===== src/rtl/stream_pkg.sv =====
// stream_pkg: shared definitions for the 2:1 stream merge slice.
//   - DATA_W_DEFAULT : default payload width
//   - state_t        : merge FSM state encoding (IDLE, LOCK_A, LOCK_B)
//   - GRANT_A/GRANT_B: encoding of the last_grant register
package stream_pkg;

    localparam int DATA_W_DEFAULT = 8;

    typedef enum logic [1:0] {
        ST_IDLE   = 2'b00,
        ST_LOCK_A = 2'b01,
        ST_LOCK_B = 2'b10
    } state_t;

    localparam logic GRANT_A = 1'b0;
    localparam logic GRANT_B = 1'b1;

endpackage


===== src/rtl/rr_arbiter_2.sv =====
// rr_arbiter_2: two-requester round-robin arbiter (purely combinational).
//   req_a, req_b : request lines
//   last_grant   : requester served most recently (GRANT_A / GRANT_B)
//   gnt          : one-hot grant, gnt[0] = A, gnt[1] = B; 2'b00 when no request
module rr_arbiter_2
    import stream_pkg::*;
(
    input  logic       req_a,
    input  logic       req_b,
    input  logic       last_grant,
    output logic [1:0] gnt
);

    // On a tie the requester that was not served last wins.
    always_comb begin
        gnt = 2'b00;
        case ({req_b, req_a})
            2'b01:   gnt = 2'b01;
            2'b10:   gnt = 2'b10;
            2'b11: begin
                if (last_grant == GRANT_A) begin
                    gnt = 2'b10;
                end else begin
                    gnt = 2'b01;
                end
            end
            default: gnt = 2'b00;
        endcase
    end

endmodule


===== src/rtl/stream_merge_2to1.sv =====
// stream_merge_2to1: packet-aware 2:1 valid/ready stream merge.
//   clk, rst_n                       : clock, async active-low reset
//   s_a_valid/ready/data/last        : input channel A
//   s_b_valid/ready/data/last        : input channel B
//   m_valid/ready/data/last          : merged output channel (single register slot)
//   m_src                            : source of the current output beat (0 = A, 1 = B)
//   pkt_count                        : number of completed output packets (wraps)
// Once a multi-beat packet starts on one input, that input is locked in until
// its last beat is accepted, so packets are never interleaved on the output.
module stream_merge_2to1
    import stream_pkg::*;
#(
    parameter int DATA_W = DATA_W_DEFAULT
) (
    input  logic              clk,
    input  logic              rst_n,
    input  logic              s_a_valid,
    output logic              s_a_ready,
    input  logic [DATA_W-1:0] s_a_data,
    input  logic              s_a_last,
    input  logic              s_b_valid,
    output logic              s_b_ready,
    input  logic [DATA_W-1:0] s_b_data,
    input  logic              s_b_last,
    output logic              m_valid,
    input  logic              m_ready,
    output logic [DATA_W-1:0] m_data,
    output logic              m_last,
    output logic              m_src,
    output logic [15:0]       pkt_count
);

    state_t            state_r;
    state_t            state_next_s;
    logic              last_grant_r;
    logic              m_valid_r;
    logic [DATA_W-1:0] m_data_r;
    logic              m_last_r;
    logic              m_src_r;
    logic [15:0]       pkt_count_r;

    logic              slot_free_s;
    logic [1:0]        gnt_s;
    logic              a_ready_s;
    logic              b_ready_s;
    logic              acc_a_s;
    logic              acc_b_s;

    // The output slot can take a beat when it is empty or being drained now.
    assign slot_free_s = !m_valid_r || m_ready;

    rr_arbiter_2 u_arb (
        .req_a      (s_a_valid),
        .req_b      (s_b_valid),
        .last_grant (last_grant_r),
        .gnt        (gnt_s)
    );

    assign acc_a_s = s_a_valid && a_ready_s;
    assign acc_b_s = s_b_valid && b_ready_s;

    // FSM next state and input readies.
    always_comb begin
        state_next_s = state_r;
        a_ready_s    = 1'b0;
        b_ready_s    = 1'b0;
        case (state_r)
            ST_IDLE: begin
                a_ready_s = slot_free_s && gnt_s[0];
                b_ready_s = slot_free_s && gnt_s[1];
            end
            ST_LOCK_A: begin
                a_ready_s = slot_free_s;
                b_ready_s = 1'b0;
            end
            ST_LOCK_B: begin
                a_ready_s = 1'b0;
                b_ready_s = slot_free_s;
            end
            default: begin
                a_ready_s = 1'b0;
                b_ready_s = 1'b0;
            end
        endcase

        // A last beat always releases to IDLE; a non-last beat (re)locks.
        if (acc_a_s) begin
            state_next_s = s_a_last ? ST_IDLE : ST_LOCK_A;
        end else if (acc_b_s) begin
            state_next_s = s_b_last ? ST_IDLE : ST_LOCK_B;
        end else begin
            state_next_s = state_r;
        end
    end

    // FSM state and round-robin history.
    always_ff @(posedge clk or negedge rst_n) begin
        if (!rst_n) begin
            state_r      <= ST_IDLE;
            last_grant_r <= GRANT_B;
        end else begin
            state_r <= state_next_s;
            if (acc_a_s) begin
                last_grant_r <= GRANT_A;
            end else if (acc_b_s) begin
                last_grant_r <= GRANT_B;
            end else begin
                last_grant_r <= last_grant_r;
            end
        end
    end

    // Output slot: load on accept, otherwise clear when drained.
    always_ff @(posedge clk or negedge rst_n) begin
        if (!rst_n) begin
            m_valid_r <= 1'b0;
            m_data_r  <= {DATA_W{1'b0}};
            m_last_r  <= 1'b0;
            m_src_r   <= 1'b0;
        end else if (acc_a_s) begin
            m_valid_r <= 1'b1;
            m_data_r  <= s_a_data;
            m_last_r  <= s_a_last;
            m_src_r   <= 1'b0;
        end else if (acc_b_s) begin
            m_valid_r <= 1'b1;
            m_data_r  <= s_b_data;
            m_last_r  <= s_b_last;
            m_src_r   <= 1'b1;
        end else if (m_ready) begin
            m_valid_r <= 1'b0;
        end else begin
            m_valid_r <= m_valid_r;
        end
    end

    // Completed-packet counter, counts output handshakes of last beats.
    always_ff @(posedge clk or negedge rst_n) begin
        if (!rst_n) begin
            pkt_count_r <= 16'd0;
        end else if (m_valid_r && m_ready && m_last_r) begin
            pkt_count_r <= pkt_count_r + 16'd1;
        end else begin
            pkt_count_r <= pkt_count_r;
        end
    end

    assign s_a_ready = a_ready_s;
    assign s_b_ready = b_ready_s;
    assign m_valid   = m_valid_r;
    assign m_data    = m_data_r;
    assign m_last    = m_last_r;
    assign m_src     = m_src_r;
    assign pkt_count = pkt_count_r;

endmodule


===== config.mk =====
export PLATFORM = asap7
export DESIGN_NAME = stream_merge_2to1
export DESIGN_NICKNAME = d
export VERILOG_FILES = /design/src/rtl/stream_pkg.sv /design/src/rtl/rr_arbiter_2.sv /design/src/rtl/stream_merge_2to1.sv
export SDC_FILE = /design/constraint.sdc
export NUM_CORES = 1
export LEC_CHECK = 0
export BUFFER_PORTS_ARGS = -buffer_cell BUFx2_ASAP7_75t_R
export CAP_MARGIN = 20
export CORE_MARGIN = 3
export CORE_UTILIZATION = 50
export CORNER = WC
export DETAILED_ROUTE_END_ITERATION = 6
export PLACE_DENSITY = 0.75
export SLEW_MARGIN = 25
export SYNTH_ARGS = -nofsm -noshare
export SYNTH_HDL_FRONTEND = slang
export SYNTH_SLANG_ARGS = --single-unit

===== constraint.sdc =====
# times in ps, capacitances in fF
create_clock -name clk -period 470 [get_ports clk]
set_clock_uncertainty 15 [all_clocks]
set_input_delay 94 -clock clk [delete_from_list [all_inputs] [get_ports clk]]
set_output_delay 94 -clock clk [all_outputs]
set_load 2 [all_outputs]

==> results of run 1 <==
-- metal layers --
layer	wire (um)	up-vias	part of all wire, %
M4	77	50	15
M6	0	0	0
M1	-	640	-
M7	0	-	0
M3	229	91	44
M2	156	853	30
M5	58	0	11
-- per-stage QoR --
stage / utilization (%) / hold WS (ps)
2_1_floorplan: - / 36.2
3_3_place_gp: 67.9 / 85.7
3_5_place_dp: 67.9 / 86.6
4_1_cts: 69.8 / 30.0
5_1_grt: 70.1 / 29.2
6_report: 70.1 / 28.3
-- critical path, cell delays in order, from the launching register on --
cell,delay (ps)
DFFASRHQNx1,124
OA21x2,47
OA211x2,49
BUFx2,36
-- cells in the final DEF (no fill, tap or decap) --
cell type	instances
BUFx3	1
OR2x2	10
BUFx10	2
OR5x1	3
BUFx6f	1
BUFx2	62
AND3x1	2
AOI21x1	1
DFFASRHQNx1	30
XNOR2x2	7
OA211x2	2
INVx3	1
OR3x1	10
INVx1	32
OA31x2	9
AO21x1	2
OAI21x1	6
NOR3x1	1
XNOR2x1	5
OR4x1	4
AND2x2	12
TIEHIx1	30
OA21x2	4
NOR2x1	11
-- final timing paths --
| check | startpoint | depth (start not counted) | slack (ps) | end |
|---|---|---|---|---|
| max | last_grant_r | 3 | 29 | s_b_ready |
| min | rst_n | 1 | 28 | pkt_count[8] |
| max reg2reg | pkt_count[1] | 5 | 35 | pkt_count[11] |
| min reg2reg | pkt_count[15] | 2 | 84 | pkt_count[15] |
| max in group asynchronous | rst_n | 1 | 316 | last_grant_r |
| min in group clk | s_a_last | 3 | 33 | state_r[0] |
-- Yosys cell counts --
| cell type | number |
|---|---|
| DFFASRHQNx1 | 30 |
| OAI21x1 | 6 |
| TIEHIx1 | 1 |
| OR5x1 | 3 |
| OA31x2 | 9 |
| NOR2x1 | 11 |
| AO21x1 | 2 |
| AND2x2 | 12 |
| BUFx2 | 5 |
| NOR3x1 | 1 |
| OR2x2 | 10 |
| AOI21x1 | 1 |
| BUFx6f | 1 |
| OA21x2 | 4 |
| OA211x2 | 2 |
| AND3x1 | 2 |
| XNOR2x1 | 5 |
| INVx1 | 32 |
| OR3x1 | 10 |
| OR4x1 | 4 |
| XNOR2x2 | 7 |
-- report_power, final --
group | internal (mW) | leakage, nW | switching, mW | total [mW]
clock | 0.0231 | 14.3 | 0.0207 | 0.0438
sequential | 0.0940 | 75.0 | 0.0172 | 0.111
combinational | 0.0797 | 181 | 0.0760 | 0.156
total | 0.197 | 270 | 0.114 | 0.311
-- flip-flops by register name (all words and copies together), names as in the netlist --
| register | count |
|---|---|
| pkt_count | 16 |
| m_data | 8 |
| state_r | 2 |
| last_grant_r | 1 |
| m_last | 1 |
| m_src | 1 |
| m_valid | 1 |
-- area by class of cell --
cell class / count / area (um^2)
Multi-Input combinational cell: 89 / 10.5
Sequential cell: 30 / 11.4
Inverter: 32 / 1.40
Clock inverter: 1 / 0.0729
Tap cell: 48 / 1.40
Timing Repair Buffer: 59 / 4.39
Tie cell: 30 / 1.31
Clock buffer: 7 / 0.773
Fill cell: 268 / 13.3
-- kinds of logic after synthesis --
family / Yosys count / share of synthesized area, %
xor+xnor: 12 / 8.40
compound gates: 24 / 15.1
other cells: 1 / 0.184
buf+inv: 38 / 8.03
flops: 30 / 47.8
simple gates: 53 / 20.4
-- timing repair --
item	4_1_cts	5_1_grt
endpoints found under the hold margin	0	0
endpoints found under the setup margin	0	1
setup buffers	0	1
==> summary.md, run 1 <==
| Metric | Value |
|---|---|
| Register bit total from synthesis | `30` |
| Largest net degree at the start of global routing | `31` |
| Mapped Avg Cell Area | `0.151 um^2` |
| Yosys warns | `1` |
| # Max-Cap Violations | `0` |
| GR Util M4 | `3.11%` |
| Peak VDD IR | `0.00186 V` |
| First-pass GRT wire length | `813 um` |
| Seq/Total Area, Yosys | `47.8%` |
| Post-synth top area cell | `DFFASRHQNx1` |
| Data arrival, critical path | `332 ps` |
| Initial core utilization | `53.5%` |
| Iter 0 DRT Violations | `48` |
| Worst-path clk slew | `48 ps` |
| Crit Path Class | `flip-flop to primary output` |
| Routed wire per std cell | `1.77 um` |
| Worst skew pair latency | `76 ps` |
| Vias/cell | `5.52` |
| RSZ-0062 raised after global routing | `false` |
| Worst Tran Pin Value | `197 ps` |
| Setup tns final | `0 ps` |
| Dpl cells | `287` |
| DR pass1 iterations | `2` |
| Die area | `166 um^2` |
| Ant. Diodes | `0` |
| Max-slew headroom | `38.3%` |
| Placed instance area | `30.2 um^2` |
| Core Rows | `24` |
| Clock sinks | `30` |
| Grt total ovfl | `0` |
| HP Class | `primary input to asynchronous set/reset pin` |
| IO Port Bufs | `51` |
| Critical path peak fanout | `5` |
| Synth area leaders | `DFFASRHQNx1 48%, OA31x2 8.3%, INVx1 5.9%` |
| Non-Filler Instances | `296` |
| Die width | `12.9 um` |
| Cell area after synthesis | `23.8 um^2` |
| Post-route clock period utilization | `93.9%` |
| Total GRT Usage | `3.91%` |
| CP required | `361 ps` |
| Detail Route Antenna Nets | `0` |
| H-Tree Depth | `2` |
| Fin. max-slew vios | `0` |
| Root Driver | `BUFx2` |
| Routed via count | `1634` |
| Run status | `finished clean` |
| Max clock buf depth | `2` |
| Synthesis-to-layout area growth | `31.1%` |
| Core ar. | `44.4 um^2` |
| Netlist cell types | `21` |
| Critical path launch point type | `flip-flop` |
| Leak | `270 nW` |
| Setup ws final | `28.5 ps` |
| Design area | `31.2 um^2` |
| Wirelength, routed | `523 um` |
| DP Worst Slack | `35.1 ps` |
| M3 GRT Util | `6.87%` |
| TritonCTS clock tree | `done` |
| CTS buffer count | `5` |
| Power Density | `9980 mW/mm^2` |
| Hold buffers post-CTS | `0` |
| Top Ports | `52` |
| CTS resizes | `0` |
| Post-layout net count | `270` |
| Dpl hpwl | `427 um` |
| FMAX | `2270 MHz` |
| Residual DRC | `0` |
| Power, Total | `0.311 mW` |
| Die Y | `12.9 um` |
| Minimum clock period | `441 ps` |
| Top cell type's share of synthesized area | `47.8%` |
| CP Capture Type | `primary output` |
| Fin. Hold Viols | `0` |
| Fraction of layout cells with a size suffix above 1 | `44.8%` |
| Final Wtd Congestion | `0.508` |
| M2 Resource Use GR | `6.94%` |
| Most Used Layer, Global Route | `M2` |
| Setup violations, final | `0` |
| Gate count of the mapped netlist | `158` |
| Vias in the first global route | `1581` |
(Power assumes the default switching activity.)
==> run 2: changes to the inputs <==
--- a/config.mk
+++ b/config.mk
@@ -8,10 +8,10 @@
 export BUFFER_PORTS_ARGS = -buffer_cell BUFx2_ASAP7_75t_R
 export CAP_MARGIN = 20
 export CORE_MARGIN = 3
-export CORE_UTILIZATION = 50
+export CORE_UTILIZATION = 53
 export CORNER = WC
 export DETAILED_ROUTE_END_ITERATION = 6
-export PLACE_DENSITY = 0.75
+export PLACE_DENSITY = 0.79
 export SLEW_MARGIN = 25
 export SYNTH_ARGS = -nofsm -noshare
 export SYNTH_HDL_FRONTEND = slang
==> run 2 against run 1 <==
Net effect:
- power fell by 2.1%
- sequential power barely moved
- count of clock-buffer cells in the layout did not move
- combinational power fell by 4%
- register-to-register slack improved by 4 ps
- final area fell by 1.1%
- critical path depth did not move
- non-clock buffer count fell by 2
- critical endpoint unchanged
==> summary.md, run 2 (synthesis results as in run 1) <==
| Metric | Value |
|---|---|
| R2r endpoint | `pkt_count[12] (was pkt_count[11])` |
| Clock power share | `13.8% (was 14.1%)` |
| Vias/cell | `5.61 (was 5.52)` |
| # Max-Cap Violations | `0 (unchanged)` |
| HP Class | `primary input to asynchronous set/reset pin (unchanged)` |
| Routed wire per std cell | `1.76 um (was 1.77 um)` |
| Reg2reg setup slack | `38 ps (was 35 ps)` |
| Max FFs per register | `16 (unchanged)` |
| Worst-path clk slew | `45 ps (was 48 ps)` |
| Hold buffers post-CTS | `0 (unchanged)` |
| CTS buffer count | `5 (unchanged)` |
| Synthesis-to-layout area growth | `29.6% (was 31.1%)` |
| First-pass GRT wire length | `808 um (was 813 um)` |
| Run status | `finished clean (unchanged)` |
| H-Tree Depth | `2 (unchanged)` |
| Ant. Diodes | `0 (unchanged)` |
| Worst skew pair latency | `74 ps (was 76 ps)` |
| Largest net degree at the start of global routing | `31 (unchanged)` |
| Critical path peak fanout | `6 (was 5)` |
| TritonCTS clock tree | `done (unchanged)` |
| Total GRT Usage | `3.91% (about the same)` |
| Max clock buf depth | `2 (unchanged)` |
| Max-slew headroom | `37.9% (was 38.3%)` |
| Residual DRC | `0 (unchanged)` |
| Leak | `265 nW (was 270 nW)` |
| Reg power frac | `37.3% (was 35.8%)` |
| Worst Tran Pin Value | `199 ps (was 197 ps)` |
| Design area | `30.8 um^2 (was 31.2 um^2)` |
| Fraction of layout cells with a size suffix above 1 | `44.1% (was 44.8%)` |
| Post-layout net count | `268 (was 270)` |
| CP required | `361 ps (about the same)` |
| Setup violations, final | `0 (unchanged)` |
| Leading cell type in the layout, fill and taps excluded | `BUFx2 (unchanged)` |
| FMAX | `2230 MHz (was 2270 MHz)` |
| Dpl hpwl | `427 um (unchanged)` |
| Clock sinks | `30 (unchanged)` |
| Setup ws final | `20.8 ps (was 28.5 ps)` |
| Die Y | `12.7 um (was 12.9 um)` |
| Detail Route Antenna Nets | `0 (unchanged)` |
| DR pass1 iterations | `2 (unchanged)` |
| DP Worst Slack | `35.1 ps (about the same)` |
| Combinational power share | `48.9% (was 50.1%)` |
| Core ar. | `41.2 um^2 (was 44.4 um^2)` |
| Post-route clock period utilization | `95.6% (was 93.9%)` |
| Vias in the first global route | `1563 (was 1581)` |
| Power Density | `9880 mW/mm^2 (was 9980 mW/mm^2)` |
| Int Pwr | `0.193 mW (was 0.197 mW)` |
| Psw | `0.111 mW (was 0.114 mW)` |
| Postcts setup bufs | `0 (unchanged)` |
| R2R cell count | `5 (unchanged)` |
| Die width | `12.7 um (was 12.9 um)` |
| Worst R2R Start | `pkt_count[1] (unchanged)` |
| Die area | `161 um^2 (was 166 um^2)` |
| Root Driver | `BUFx2 (unchanged)` |
| Crit Path Class | `flip-flop to primary output (unchanged)` |
| CTS resizes | `0 (unchanged)` |
| Fin. Hold Viols | `0 (unchanged)` |
| Sw frac | `36.5% (was 36.6%)` |
| Placed instance area | `30.0 um^2 (was 30.2 um^2)` |
| Grt total ovfl | `0 (unchanged)` |
| RSZ-0062 raised after global routing | `false (unchanged)` |
| Top Ports | `52 (unchanged)` |
| Core Rows | `23 (was 24)` |
| Most frequent cells in the layout | `61 x BUFx2, 32 x INVx1, 30 x DFFASRHQNx1, 30 x TIEHIx1, 12 x AND2x2 (was 62 x BUFx2, 32 x INVx1, 30 x DFFASRHQNx1, 30 x TIEHIx1, 12 x AND2x2)` |
| Wirelength, routed | `511 um (was 523 um)` |
| Final Wtd Congestion | `0.494 (was 0.508)` |
| Setup tns final | `0 ps (unchanged)` |
| Peak VDD IR | `0.00356 V (was 0.00186 V)` |
| Data arrival, critical path | `340 ps (was 332 ps)` |
| Minimum clock period | `449 ps (was 441 ps)` |
| Initial core utilization | `57.7% (was 53.5%)` |
| IO Port Bufs | `51 (unchanged)` |
| Routed via count | `1632 (was 1634)` |
| Fin. max-slew vios | `0 (unchanged)` |
| Iter 0 DRT Violations | `59 (was 48)` |
| CP Capture Type | `primary output (unchanged)` |
| Critical path launch point type | `flip-flop (unchanged)` |
[run 2: changes by cell type in the layout (fill, tap and decap cells not counted)]
cell / before / now
INVx3: 1 / 0
BUFx2: 62 / 61
BUFx6f: 1 / 0
[run 2: layout make-up]
class	instances	area [um^2]
Multi-Input combinational cell	89	10.5
Clock buffer	7	0.773
Fill cell	230	10.4
Sequential cell	30	11.4
Tap cell	46	1.34
Timing Repair Buffer	57	4.17
Inverter	32	1.40
Tie cell	30	1.31
[run 2: worst max path at each step]
stage | startpoint | to | slack (ps) | cells after the start
2_1_floorplan | pkt_count[2] | pkt_count[11] | 55 | 5
3_3_place_gp | m_ready | pkt_count[12] | 40 | 6
3_5_place_dp | m_ready | pkt_count[12] | 35 | 6
4_1_cts | m_valid | s_b_ready | 18 | 3
5_1_grt | m_valid | s_b_ready | 6 | 3
6_report | m_valid | s_b_ready | 21 | 3
[run 2: critical path, stage by stage, from the launching register on]
cell,delay [ps]
DFFASRHQNx1,126
OR2x2,49
OA211x2,54
BUFx2,36
[run 2: per-layer routing]
metal / GRT usage [%] / wire length [um] / vias up
M1: - / - / 633
M3: 6.96 / 225 / 97
M7: 0 / 0 / -
M2: 7.29 / 162 / 860
M5: 2.32 / 49 / 2
M6: 0 / 0 / 0
M4: 2.84 / 73 / 40
[run 2: power by group through the flow]
stage	registers, mW	clock network (mW)	logic, mW
2_1_floorplan	0.117	0	0.105
3_3_place_gp	0.115	0	0.151
3_5_place_dp	0.115	0	0.152
4_1_cts	0.114	0.0422	0.153
5_1_grt	0.116	0.0445	0.159
6_report	0.114	0.0419	0.149
[run 2: per-stage QoR]
stage | hold slack (ps) | util [%] | power [mW] | cells
after detailed placement | 86.7 | 72.9 | 0.267 | 284
final | 31.0 | 74.7 | 0.304 | 291
after global placement | 86.4 | 72.9 | 0.266 | 284
after CTS | 33.4 | 74.7 | 0.308 | 291
after floorplan | 36.2 | - | 0.222 | 187
after global routing | 29.9 | 74.7 | 0.319 | 291
==> run 3: changes to the inputs <==
--- a/config.mk
+++ b/config.mk
@@ -5,13 +5,14 @@
 export SDC_FILE = /design/constraint.sdc
 export NUM_CORES = 1
 export LEC_CHECK = 0
-export BUFFER_PORTS_ARGS = -buffer_cell BUFx2_ASAP7_75t_R
+export ABC_AREA = 1
+export BUFFER_PORTS_ARGS = -buffer_cell BUFx3_ASAP7_75t_R
 export CAP_MARGIN = 20
 export CORE_MARGIN = 3
-export CORE_UTILIZATION = 53
+export CORE_UTILIZATION = 54
 export CORNER = WC
 export DETAILED_ROUTE_END_ITERATION = 6
-export PLACE_DENSITY = 0.79
+export PLACE_DENSITY = 0.8
 export SLEW_MARGIN = 25
 export SYNTH_ARGS = -nofsm -noshare
 export SYNTH_HDL_FRONTEND = slang
==> run 3 against run 2 <==
Net effect:
- clock power hardly changed
- power is 72% lower
- utilization is 0.51 points higher
- final area is 7.6% higher
- sequential share of layout area is 2.6 points lower
- via count is 0.92% higher
- count of clock-buffer cells in the layout is 1 higher
- synthesized cell count is 8.9% higher
- critical endpoint is now s_a_ready
==> summary.md, run 3 <==
| Metric | Value |
|---|---|
| Clock sinks | `30 (unchanged)` |
| Most frequent cells in the layout | `51 x BUFx3, 32 x INVx1, 30 x DFFASRHQNx1, 30 x TIEHIx1, 21 x NOR2x1 (was 61 x BUFx2, 32 x INVx1, 30 x DFFASRHQNx1, 30 x TIEHIx1, 12 x AND2x2)` |
| Peak VDD IR | `0.000775 V (was 0.00356 V)` |
| Int Pwr | `0.0620 mW (was 0.193 mW)` |
| Iter 0 DRT Violations | `62 (was 59)` |
| Synthesis-to-layout area growth | `29.9% (was 29.6%)` |
| CTS resizes | `0 (unchanged)` |
| Combinational power share | `8.4% (was 48.9%)` |
| Worst path slowest cell | `DFFASRHQNx1 (unchanged)` |
| Top cell type's share of synthesized area | `44.5% (was 47.8%)` |
| Yosys warns | `1 (unchanged)` |
| HP Class | `primary input to flip-flop (was primary input to asynchronous set/reset pin)` |
| Detail Route Antenna Nets | `0 (unchanged)` |
| Total GRT Usage | `4.15% (was 3.91%)` |
| Design area | `33.2 um^2 (was 30.8 um^2)` |
| Residual DRC | `0 (unchanged)` |
| Grt total ovfl | `0 (unchanged)` |
| Die width | `12.9 um (was 12.7 um)` |
| Netlist cell types | `22 (was 21)` |
| Core Rows | `24 (was 23)` |
| FMAX | `2380 MHz (was 2230 MHz)` |
| Fin. Hold Viols | `0 (unchanged)` |
| CP top delay family | `flip-flops (unchanged)` |
| CP bufs+invs | `1 (unchanged)` |
| Placed instance area | `32.4 um^2 (was 30.0 um^2)` |
| Max clock buf depth | `2 (unchanged)` |
| Uppermost layer routed | `M5` |
| Crit Path Class | `flip-flop to primary output (unchanged)` |
| Dpl cells | `298 (was 284)` |
| Most frequent cell after synthesis | `INVx1 (unchanged)` |
| Leak | `424 nW (was 265 nW)` |
| Post-synthesis compound-gate area fraction | `16.4% (was 15.1%)` |
| Non-Filler Instances | `306 (was 291)` |
| Clock power share | `49.0% (was 13.8%)` |
| M3 wire length | `240 um (was 225 um)` |
| Ys async rst share | `100% (unchanged)` |
| CP cell instances | `OAI21x1 > AOI21x1 > BUFx3 (was OR2x2 > OA211x2 > BUFx2)` |
| Ant. Diodes | `0 (unchanged)` |
| Minimum clock period | `420 ps (was 449 ps)` |
| CP required | `361 ps (about the same)` |
| CP peak stage delay | `128 ps (was 126 ps)` |
| Final Wtd Congestion | `0.517 (was 0.494)` |
| Leading cell type in the layout, fill and taps excluded | `BUFx3 (was BUFx2)` |
| Synth area leaders | `DFFASRHQNx1 45%, NOR2x1 7.2%, AOI21x1 6.4% (was DFFASRHQNx1 48%, OA31x2 8.3%, INVx1 5.9%)` |
| Die area | `166 um^2 (was 161 um^2)` |
| RSZ-0062 raised after global routing | `false (unchanged)` |
| CP Capture Type | `primary output (unchanged)` |
| Core ar. | `44.1 um^2 (was 41.2 um^2)` |
| Ys flop type | `DFFASRHQNx1 (unchanged)` |
| TritonCTS clock tree | `done (unchanged)` |
| Fraction of layout cells with a size suffix above 1 | `36.0% (was 44.1%)` |
| CTS buffer count | `5 (unchanged)` |
| M2 wire length | `157 um (was 162 um)` |
| First-pass GRT wire length | `861 um (was 808 um)` |
| Max-slew headroom | `57.8% (was 37.9%)` |
| Post-synth top area cell | `DFFASRHQNx1 (unchanged)` |
| IO Port Bufs | `51 (unchanged)` |
| Worst-path clk slew | `44 ps (was 45 ps)` |
| Simple logic cell fraction of the synthesized area | `24.0% (was 20.4%)` |
| Fin. max-slew vios | `0 (unchanged)` |
| Hold buffers post-CTS | `0 (unchanged)` |
| Setup violations, final | `0 (unchanged)` |
| Largest net degree at the start of global routing | `31 (unchanged)` |
| Postcts setup bufs | `0 (unchanged)` |
| Mapped Avg Cell Area | `0.148 um^2 (was 0.151 um^2)` |
| Data arrival, critical path | `311 ps (was 340 ps)` |
| Critical path launch point type | `flip-flop (unchanged)` |
| Synth top cells by count | `32 x INVx1, 30 x DFFASRHQNx1, 21 x NOR2x1 (was 32 x INVx1, 30 x DFFASRHQNx1, 12 x AND2x2)` |
| Power Density | `2590 mW/mm^2 (was 9880 mW/mm^2)` |
| Post-route clock period utilization | `89.4% (was 95.6%)` |
| Vias in the first global route | `1713 (was 1563)` |
| H-Tree Depth | `2 (unchanged)` |
| # Max-Cap Violations | `0 (unchanged)` |
| DR pass1 iterations | `2 (unchanged)` |
| Seq/Total Area, Yosys | `44.5% (was 47.8%)` |
| Critical path peak fanout | `3 (was 6)` |
| Dpl hpwl | `469 um (was 427 um)` |
| Cell area after synthesis | `25.5 um^2 (was 23.8 um^2)` |
| Adder-cell share of the synthesized area | `0% (unchanged)` |
| Run status | `finished clean (unchanged)` |
| Psw | `0.0236 mW (was 0.111 mW)` |
| Largest family of logic cells by synthesized area | `simple AND/OR/NAND/NOR gates (unchanged)` |
| Top Ports | `52 (unchanged)` |
| Max FFs per register | `16 (unchanged)` |
| Routed wire per std cell | `1.78 um (was 1.76 um)` |
| # fillers | `243 (was 230)` |
| Power, Total | `0.0860 mW (was 0.304 mW)` |
| Wirelength, routed | `544 um (was 511 um)` |
| Initial core utilization | `57.9% (was 57.7%)` |
| Root Driver | `BUFx2 (unchanged)` |
| Worst Tran Pin Value | `135 ps (was 199 ps)` |
| Vias/cell | `5.38 (was 5.61)` |
| Reg power frac | `42.6% (was 37.3%)` |
| Setup tns final | `0 ps (unchanged)` |
| Fin util | `75.2% (was 74.7%)` |
| Sw frac | `27.4% (was 36.5%)` |
| Gate count of the mapped netlist | `172 (was 158)` |
| Routed wl M4 | `110 um (was 73 um)` |
| Routed via count | `1647 (was 1632)` |
| Die Y | `12.9 um (was 12.7 um)` |
| Register bit total from synthesis | `30 (unchanged)` |
| Post-layout net count | `280 (was 268)` |
| Xor/xnor share of the synthesized area | `6.34% (was 8.40%)` |
| Worst skew pair latency | `73 ps (was 74 ps)` |
-- run 3: cell count changes in the layout (fill, tap and decap cells not counted), moves of 10 or more --
cell | before | now
NAND3x1 | 0 | 10
OR2x2 | 10 | 0
BUFx3 | 1 | 51
BUFx2 | 61 | 7
AOI21x1 | 1 | 14
NOR2x1 | 11 | 21
OR3x1 | 10 | 0
-- run 3: cell families (layout without fill, tap and decap cells) --
family / Yosys count / after routing
simple gates: 54 / 54
buf+inv: 40 / 97
compound gates: 37 / 37
flops: 30 / 30
xor+xnor: 10 / 10
other cells: 1 / 30
-- run 3: worst paths after layout --
path	start	end	slack [ps]	cells after the start
worst max-delay path	m_valid	s_a_ready	50	3
worst min-delay path	s_b_last	state_r[1]	10	2
worst max register to register	pkt_count[0]	pkt_count[11]	52	8
worst min register to register	pkt_count[12]	pkt_count[12]	77	1
max in group asynchronous	rst_n	last_grant_r	350	1
min in group asynchronous	rst_n	pkt_count[7]	14	1
-- run 3: area by class of cell --
type / instances / area (um^2) / area share [%]
Timing Repair Buffer: 53 / 4.68 / 14.1
Sequential cell: 30 / 11.4 / 34.3
Multi-Input combinational cell: 101 / 11.9 / 36.0
Tap cell: 48 / 1.40 / 4.22
Tie cell: 30 / 1.31 / 3.96
Inverter: 36 / 1.66 / 5.01
Clock buffer: 8 / 0.816 / 2.46
-- run 3: power groups by stage --
stage	combinational [mW]	sequential (mW)	clock, mW
3_3_place_gp	0.00717	0.0379	0
4_1_cts	0.00720	0.0366	0.0427
6_report	0.00725	0.0366	0.0421
3_5_place_dp	0.00719	0.0379	0
2_1_floorplan	0.00183	0.0379	0
5_1_grt	0.00775	0.0366	0.0445
-- run 3: routing by layer --
layer,track usage [%],up-vias
M7,0,-
M6,0,0
M5,1.91,0
M4,4.61,34
M3,7.57,88
M2,6.56,863
M1,-,662
-- run 3: per-stage QoR --
step	setup WS, ps	hold WS (ps)
2_1_floorplan	68.6	36.2
3_3_place_gp	60.0	77.2
3_5_place_dp	53.6	78.7
4_1_cts	46.3	7.83
5_1_grt	30.3	4.81
6_report	50.0	9.85
